--- config.mk ---
export PLATFORM = ihp-sg13g2
export DESIGN_NAME = mips_multicycle_ctrl
export DESIGN_NICKNAME = d
export VERILOG_FILES = /design/src/rtl/mips_multicycle_ctrl.sv
export SDC_FILE = /design/constraint.sdc
export NUM_CORES = 1
export LEC_CHECK = 0
export BUFFER_PORTS_ARGS = -buffer_cell sg13g2_buf_2
export CAP_MARGIN = 20
export CORE_MARGIN = 22
export CORE_UTILIZATION = 35
export DETAILED_ROUTE_END_ITERATION = 8
export HOLD_SLACK_MARGIN = 0.06
export PLACE_DENSITY = 0.55
export SLEW_MARGIN = 20
export SYNTH_ARGS = -nofsm -noshare
export SYNTH_HDL_FRONTEND = slang
export SYNTH_SLANG_ARGS = --single-unit
export TNS_END_PERCENT = 50
--- constraint.sdc ---
create_clock -name clk -period 3.1 [get_ports clk]
set_clock_uncertainty 0.2 [all_clocks]
set_input_delay 0.31 -clock clk [delete_from_list [all_inputs] [get_ports clk]]
set_output_delay 0.31 -clock clk [all_outputs]
set_load 0.02 [all_outputs]
--- src/rtl/mips_multicycle_ctrl.sv ---
// Multicycle MIPS main control FSM: decodes Opcode/Funct, sequences datapath
// enables, drives ALUControl and resolves branches/overflow traps.
module mips_multicycle_ctrl #(
    parameter bit EXC_ENABLE = 1'b1
) (
    input  logic       clk,
    input  logic       rst_n,
    input  logic [5:0] Opcode,
    input  logic [5:0] Funct,
    input  logic       ALUZero,
    input  logic       ALUOverflow,
    input  logic       MemReady,
    output logic [3:0] ALUControl,
    output logic       ALUSrcA,
    output logic [1:0] ALUSrcB,
    output logic       IorD,
    output logic       MemRead,
    output logic       MemWrite,
    output logic       IRWrite,
    output logic       RegWrite,
    output logic       RegDst,
    output logic       MemtoReg,
    output logic       PCWrite,
    output logic [1:0] PCSource,
    output logic       EPCWrite,
    output logic       CauseWrite,
    output logic       CauseCode,
    output logic [3:0] State
);

    typedef enum logic [3:0] {
        S_FETCH  = 4'd0,
        S_DECODE = 4'd1,
        S_MEMADR = 4'd2,
        S_MEMRD  = 4'd3,
        S_MEMWB  = 4'd4,
        S_MEMWR  = 4'd5,
        S_EXEC   = 4'd6,
        S_ALUWB  = 4'd7,
        S_BRANCH = 4'd8,
        S_JUMP   = 4'd9,
        S_ADDIEX = 4'd10,
        S_ADDIWB = 4'd11,
        S_EXCEPT = 4'd12
    } state_t;

    typedef struct packed {
        logic [3:0] alu_ctrl;
        logic       src_a;
        logic [1:0] src_b;
        logic       iord;
        logic       mem_read;
        logic       mem_write;
        logic       reg_write;
        logic       reg_dst;
        logic       mem_to_reg;
        logic       fetch_gate;
        logic       branch_gate;
        logic       pc_write;
        logic [1:0] pc_src;
        logic       epc_write;
        logic       cause_write;
    } ctrl_t;

    localparam logic [3:0] ALU_AND = 4'd0;
    localparam logic [3:0] ALU_OR  = 4'd1;
    localparam logic [3:0] ALU_ADD = 4'd2;
    localparam logic [3:0] ALU_XOR = 4'd3;
    localparam logic [3:0] ALU_NOR = 4'd4;
    localparam logic [3:0] ALU_SUB = 4'd6;

    localparam logic [5:0] OP_RTYPE = 6'h00;
    localparam logic [5:0] OP_J     = 6'h02;
    localparam logic [5:0] OP_BEQ   = 6'h04;
    localparam logic [5:0] OP_ADDI  = 6'h08;
    localparam logic [5:0] OP_LW    = 6'h23;
    localparam logic [5:0] OP_SW    = 6'h2B;

    localparam logic [5:0] FN_ADD = 6'h20;
    localparam logic [5:0] FN_SUB = 6'h22;
    localparam logic [5:0] FN_AND = 6'h24;
    localparam logic [5:0] FN_OR  = 6'h25;
    localparam logic [5:0] FN_XOR = 6'h26;
    localparam logic [5:0] FN_NOR = 6'h27;

    localparam logic CAUSE_OVF     = 1'b0;
    localparam logic CAUSE_ILLEGAL = 1'b1;

    state_t state_q, state_d;
    logic   cause_q, cause_d;
    ctrl_t  ctrl_q;

    function automatic logic funct_legal(input logic [5:0] fn);
        return (fn == FN_ADD) || (fn == FN_SUB) || (fn == FN_AND) ||
               (fn == FN_OR)  || (fn == FN_XOR) || (fn == FN_NOR);
    endfunction

    function automatic logic [3:0] funct_alu(input logic [5:0] fn);
        logic [3:0] a;
        case (fn)
            FN_ADD:  a = ALU_ADD;
            FN_SUB:  a = ALU_SUB;
            FN_AND:  a = ALU_AND;
            FN_OR:   a = ALU_OR;
            FN_XOR:  a = ALU_XOR;
            FN_NOR:  a = ALU_NOR;
            default: a = ALU_AND;
        endcase
        return a;
    endfunction

    function automatic ctrl_t decode_ctrl(input state_t s, input logic [5:0] fn);
        ctrl_t c;
        c = '0;
        case (s)
            S_FETCH: begin
                c.mem_read   = 1'b1;
                c.src_b      = 2'b01;
                c.alu_ctrl   = ALU_ADD;
                c.fetch_gate = 1'b1;
            end
            S_DECODE: begin
                c.src_b    = 2'b11;
                c.alu_ctrl = ALU_ADD;
            end
            S_MEMADR, S_ADDIEX: begin
                c.src_a    = 1'b1;
                c.src_b    = 2'b10;
                c.alu_ctrl = ALU_ADD;
            end
            S_MEMRD: begin
                c.iord     = 1'b1;
                c.mem_read = 1'b1;
            end
            S_MEMWB: begin
                c.reg_write  = 1'b1;
                c.mem_to_reg = 1'b1;
            end
            S_MEMWR: begin
                c.iord      = 1'b1;
                c.mem_write = 1'b1;
            end
            S_EXEC: begin
                c.src_a    = 1'b1;
                c.alu_ctrl = funct_alu(fn);
            end
            S_ALUWB: begin
                c.reg_write = 1'b1;
                c.reg_dst   = 1'b1;
            end
            S_BRANCH: begin
                c.src_a       = 1'b1;
                c.alu_ctrl    = ALU_SUB;
                c.pc_src      = 2'b01;
                c.branch_gate = 1'b1;
            end
            S_JUMP: begin
                c.pc_write = 1'b1;
                c.pc_src   = 2'b10;
            end
            S_ADDIWB: c.reg_write = 1'b1;
            S_EXCEPT: begin
                c.src_b       = 2'b01;
                c.alu_ctrl    = ALU_SUB;
                c.epc_write   = 1'b1;
                c.cause_write = 1'b1;
                c.pc_write    = 1'b1;
                c.pc_src      = 2'b11;
            end
            default: c = '0;
        endcase
        return c;
    endfunction

    always_comb begin
        state_d = state_q;
        cause_d = cause_q;
        case (state_q)
            S_FETCH: if (MemReady) state_d = S_DECODE;
            S_DECODE: begin
                case (Opcode)
                    OP_RTYPE: begin
                        if (funct_legal(Funct)) begin
                            state_d = S_EXEC;
                        end else begin
                            state_d = S_EXCEPT;
                            cause_d = CAUSE_ILLEGAL;
                        end
                    end
                    OP_LW, OP_SW: state_d = S_MEMADR;
                    OP_BEQ:       state_d = S_BRANCH;
                    OP_ADDI:      state_d = S_ADDIEX;
                    OP_J:         state_d = S_JUMP;
                    default: begin
                        state_d = S_EXCEPT;
                        cause_d = CAUSE_ILLEGAL;
                    end
                endcase
            end
            S_MEMADR: state_d = (Opcode == OP_SW) ? S_MEMWR : S_MEMRD;
            S_MEMRD:  if (MemReady) state_d = S_MEMWB;
            S_MEMWR:  if (MemReady) state_d = S_FETCH;
            S_EXEC: begin
                if (EXC_ENABLE && ALUOverflow && (Funct == FN_ADD || Funct == FN_SUB)) begin
                    state_d = S_EXCEPT;
                    cause_d = CAUSE_OVF;
                end else begin
                    state_d = S_ALUWB;
                end
            end
            S_ADDIEX: begin
                if (EXC_ENABLE && ALUOverflow) begin
                    state_d = S_EXCEPT;
                    cause_d = CAUSE_OVF;
                end else begin
                    state_d = S_ADDIWB;
                end
            end
            default: state_d = S_FETCH;
        endcase
    end

    // Moore outputs are registered by decoding the next state, so they change
    // with the state register and reset straight to the FETCH decode.
    always_ff @(posedge clk or negedge rst_n) begin
        if (!rst_n) begin
            state_q <= S_FETCH;
            cause_q <= 1'b0;
            ctrl_q  <= decode_ctrl(S_FETCH, '0);
        end else begin
            state_q <= state_d;
            cause_q <= cause_d;
            ctrl_q  <= decode_ctrl(state_d, Funct);
        end
    end

    assign ALUControl = ctrl_q.alu_ctrl;
    assign ALUSrcA    = ctrl_q.src_a;
    assign ALUSrcB    = ctrl_q.src_b;
    assign IorD       = ctrl_q.iord;
    assign MemRead    = ctrl_q.mem_read;
    assign MemWrite   = ctrl_q.mem_write;
    assign IRWrite    = ctrl_q.fetch_gate & MemReady;
    assign RegWrite   = ctrl_q.reg_write;
    assign RegDst     = ctrl_q.reg_dst;
    assign MemtoReg   = ctrl_q.mem_to_reg;
    assign PCWrite    = ctrl_q.pc_write | (ctrl_q.fetch_gate & MemReady) |
                        (ctrl_q.branch_gate & ALUZero);
    assign PCSource   = ctrl_q.pc_src;
    assign EPCWrite   = ctrl_q.epc_write;
    assign CauseWrite = ctrl_q.cause_write;
    assign CauseCode  = cause_q;
    assign State      = state_q;

endmodule

* Word level (Yosys, flattened, before mapping)
Index checks and enable logic that the tools add are counted.
** Word-level totals
- Bits in registers :: 25
- Input bits :: 17
- Output and inout port bits :: 24
- Word-level logic and storage cells :: 105
** Cells by class
- Equal/unequal tests :: 33
- Muxes and demuxes :: 29
- Bitwise operators :: 4
- Reductions and logical operators :: 22
** Operator list (number)
- 6-bit equality test, second input constant :: 8
- 4-bit case mux with 7 select lines :: 1
- 4-bit by 3-bit equality test with 1-bit output, second input constant :: 6
- 4-bit equality test, second input constant :: 6
- 4-bit two-way mux :: 5
- 4-bit case mux with 5 select lines :: 1
- 4-bit by 2-bit equality test with 1-bit output, second input constant :: 4
- 3-bit case mux with 5 select lines :: 1
- 2-bit OR reduction :: 7
- 1-bit two-way mux :: 13
- 2-bit case mux with 3 select lines :: 2
- 4-bit case mux with 3 select lines :: 1
- 4-bit by 1-bit equality test with 1-bit output, second input constant :: 2
- 4-bit zero test :: 2
- 4-bit OR reduction :: 2
- 6-bit by 2-bit equality test with 1-bit output, second input constant :: 1
- 6-bit by 3-bit equality test with 1-bit output, second input constant :: 1
- 6-bit by 4-bit equality test with 1-bit output, second input constant :: 1
- 6-bit zero test :: 1
- 3-bit two-way mux :: 2
- 2-bit != test, second input constant :: 3
- 1-bit logical OR :: 5
- 5-bit AND reduction :: 1
- 5-bit OR reduction :: 1
- other kinds (9) :: 11

* Depth between registers and ports, before layout
- Word-level depth :: 12
- Depth in mapped cells :: 9
- Gate-level depth less buffers :: 7

* Least setup slack after synthesis
No wires, ideal clock.
- Path type :: input -> register
- Start :: input Opcode[2]
- End :: register cause_q (netlist: CauseCode)
- Library setup time :: 0.122 ns
- Arrival :: 1.201 ns
- Required time :: 2.778 ns
- Slack :: 1.577 ns
- Cell stages on the path :: 8
- Buffers on the path :: 2
- Cells stage by stage :: nand2b_2 or4_1 a21oi_2 or3_2 buf_8 and2_1 buf_8 mux2_1
** Between the ends
- Cells in the longest elaborated chain, start to end :: 4
- Elaborated cells between the ends (all ways) :: 12
- Those cells by class :: eq/ne: 7; mux: 2; reduce/logical: 3
** RTL lines
- start: declaration :: line 8 : input logic [5:0] Opcode,
- 6-bit equality test, or another cell as far along :: line 181 : case (Opcode)
- 5-bit OR reduction (no line)
- 1-bit case mux with 2 select lines or 2-bit != test (tied branches)
- 1-bit case mux with 3 select lines or 5-bit AND reduction (tied branches)
- end signal: assignment :: line 232 : cause_q <= cause_d;
- end: declaration :: line 90 : logic cause_q, cause_d;
Several ways; a longest one is shown, not always the timed one.
A chain may end at the register's enable or synchronous reset.

* Worst setup path in the final report
- Start :: register state_q[0] (netlist: State[0])
- End :: register ctrl_q (netlist bit ALUSrcA)
** Between the ends
- Cells in the longest elaborated chain, start to end :: 5
- Elaborated cells between the ends (all ways) :: 17
- Those cells by class :: eq/ne: 10; mux: 5; reduce/logical: 2
** RTL lines
- start: declaration :: line 89 : state_t state_q, state_d;
- start signal: assignment :: line 231 : state_q <= state_d;
- 4-bit equality test, or another cell as far along :: line 178 : case (state_q)
- 4-bit case mux with 7 select lines * :: line 178
- 4-bit equality test, or another cell as far along :: line 115 : case (s)
- 4-bit OR reduction (no line) *
- 1-bit two-way mux * :: line 115
- end signal: assignment :: line 229 : ctrl_q <= decode_ctrl(S_FETCH, '0);
- end signal: assignment :: line 233 : ctrl_q <= decode_ctrl(state_d, Funct);
- end: declaration :: line 91 : ctrl_t ctrl_q;
Every way passes the cells marked *; elsewhere a longest branch is shown, timed or not.

==> results.toml <==
[placement]
dpl.hpwl_um = 3640
pre_cts_ws_ns = 1.33
port_buffers = 39
place_congestion = 0.511
dpl_cell_area_um2 = 2500

[power]
p_per_area_nw_per_um2 = 377
ir_drop_v = 0.00126
p_total_mw = 0.973
p_leak_nw = 245

[routing]
first_pass_iters = 3
routed_wl_um = 4360
drtAntennaViolNets = 0
vias_per_cell = 5.50
dr_total_vias = 985
drt_iter0_markers = 58
drcViolationCount = 0
routedWlPerCell_um = 24.4

[floorplanning]
dieHeight_um = 124
tap_cells = 0
die_x_um = 124
dieArea_um2 = 15400
io_pins = 41
start_util = 0.354
core.rowCount = 21
fp.coreArea_um2 = 6360

[clock_tree]
clk_latency_ns = 0.19
cts.sinks = 22
post_cts_resized = 0
cts.clk_slew.worst_paths_ns = 0.04
numCtsBuffers = 5
tritoncts = "built"
clk_path_buf_depth = 2
cts-root-buf = "buf_4"
hold_buffers = 0
postCtsSetupBuffers = 0
htree_levels = 2

[timing]
finalSetupTns_ns = 0
drv_fanout = 0
fmax_mhz = 620
setup_viol = 0
finalHoldViolations = 0
slew_violations = 0
min_period_over_period = 0.520
tightestPinTransition_ns = 0.226
fin_ws_ns = 1.49
rsz0062_at_grt = "false"
relSlewSlack = 0.910
min_period_ns = 1.61

[finish]
regArea_um2 = 1080
diodes = 0
final_layout_size_suffix_gt1_frac = 0.313
fillers = 423
postLayoutCellArea_um2 = 2580
multi_input_area_um2 = 951
final_util = 0.406
fin_nets = 196
syn2layout_area_growth_pct = 14.6

[critical_path]
r2r_slack_ns = 1.49
path_cells = "buf_1, nor2b_2, nand2_1, o21ai_1, nor4_2, nand3_1, a21oi_1"
crit_path_end_kind = "register"
worstRegToRegCells = 7
criticalPathCategory = "register to register"
r2r-end = "ALUSrcA"
critPathMaxStageDelay_ns = 0.26
crit_buf_inv = 1
startpoint_type = "register"
r2r-start = "State[0]"
critPathTopFamily = "simple AND/OR/NAND/NOR gates"
worstPathRequired_ns = 2.96
critPathSlowestCell = "nor4_2"
critPathMaxFanout = 7
cp.arrival_ns = 1.47

[global_routing]
first_global_vias = 1085
grt_max_degree = 9
grt_usage = 0.0396
grt_overflow = 0
grt_first_pass_wirelength_um = 6690
antenna_found_initial = 0

[logic_synthesis]
synth_top_cell_by_area = "dfrbpq_1"
synthFlopType = "dfrbpq_1"
yosys.cell_types.count = 37
avgSynthCellArea_um2 = 16.0
ys_ff_latch = 22
synth_top_area_frac = 0.478
synth.area.top_cells = "dfrbpq_1, o21ai_1, nand2_1, nand2b_1, nor2_1"
synth_nets = 158
ys.warnings.count = 1
synthCells = 141
yosysSeqAreaShare = 0.478
synth_area_um2 = 2250

[run]
cap_violations = 0

[hold_path]
hold_depth = 3
hold_class = "primary input to register"
hold_end = "ALUControl[0]"
hp-start = "Funct[2]"

[status]
status = "finished, final reports clean"
worst max path at each step:
stage / from / endpoint / slack [ns] / depth (start not counted)
final: State[0] / ALUSrcA / 1.49 / 7
after detailed placement: Funct[5] / ALUSrcA / 1.33 / 7
after global placement: Funct[0] / ALUSrcA / 1.32 / 7
after global routing: State[0] / ALUSrcA / 1.32 / 7
after floorplan: Opcode[2] / CauseCode / 1.58 / 8
after CTS: State[0] / ALUSrcA / 1.45 / 7
where the power goes:
part           internal (mW)  switching (mW)
Combinational          0.134           0.185
Sequential             0.506          0.0283
Clock                 0.0613          0.0587
Total                  0.701           0.272
state kept, by name, indices dropped and copies added (netlist names), 2 cells and up:
signal,cells
ctrl_q,2
State,4
ALUSrcB,2
ALUControl,3
PCSource,2
through the flow:
| step | cells | hold WS [ns] |
|---|---|---|
| floorplan | 141 | 0.161 |
| global placement | 172 | 0.107 |
| detailed placement | 172 | 0.106 |
| CTS | 179 | 0.0916 |
| global route | 179 | 0.100 |
| finish | 179 | 0.0934 |
cells in the mapped netlist (all sizes together), types with 3 or more instances:
cell and instances:
nor3 3, nor4 5, or2 3, o21ai 10, buf 13, mux2 3, nand2b 9, nor2b 8
nand3 3, nand2 11, inv 13, and2 3, a221oi 4, nand4 4, nor2 11, a21oi 5
dfrbpq 22
cell families (layout without fill, tap and decap cells):
group | after synthesis | after routing | share of synthesized area
AOI/OAI and AO/OA | 20 | 20 | 0.0942
xor gates and xnor gates | 2 | 2 | 0.0129
buffers and inverters | 26 | 64 | 0.0966
DFF | 22 | 22 | 0.478
muxes | 3 | 3 | 0.0250
other | 1 | 1 | 0.00322
and+or+nand+nor | 67 | 67 | 0.290
final cells by class:
| class | count | share of cell area |
|---|---|---|
| sequential | 22 | 0.417 |
| inverter | 13 | 0.0281 |
| multi-input combinational | 92 | 0.368 |
| timing repair buffer | 44 | 0.151 |
| clock inverter | 2 | 0.00422 |
| clock buffer | 5 | 0.0281 |
| tie | 1 | 0.00281 |
layer usage:
metal | GRT usage | routed length, um | vias up
Metal1 | - | - | 556
Metal5 | 0 | 0 | -
Metal3 | 0.0607 | 1930 | 4
Metal2 | 0.103 | 2410 | 425
Metal4 | 0 | 23 | 0
cell usage in the layout (no fill, tap or decap), types with 3 or more instances in the layout:
cell / instances
dfrbpq_1: 22
buf_2: 39
nor2b_1: 6
nor4_1: 4
o21ai_1: 10
inv_1: 14
a21oi_1: 4
nand2_1: 11
nand4_1: 4
nand3_1: 3
buf_4: 5
and2_1: 3
buf_1: 5
nand2b_1: 8
a221oi_1: 4
nor2_1: 10
worst min-delay path, stage by stage:
cell,delay [ns]
buf_2,0.07
inv_1,0.03
nor4_1,0.04
Note: power is estimated with default switching activity, not from simulation.
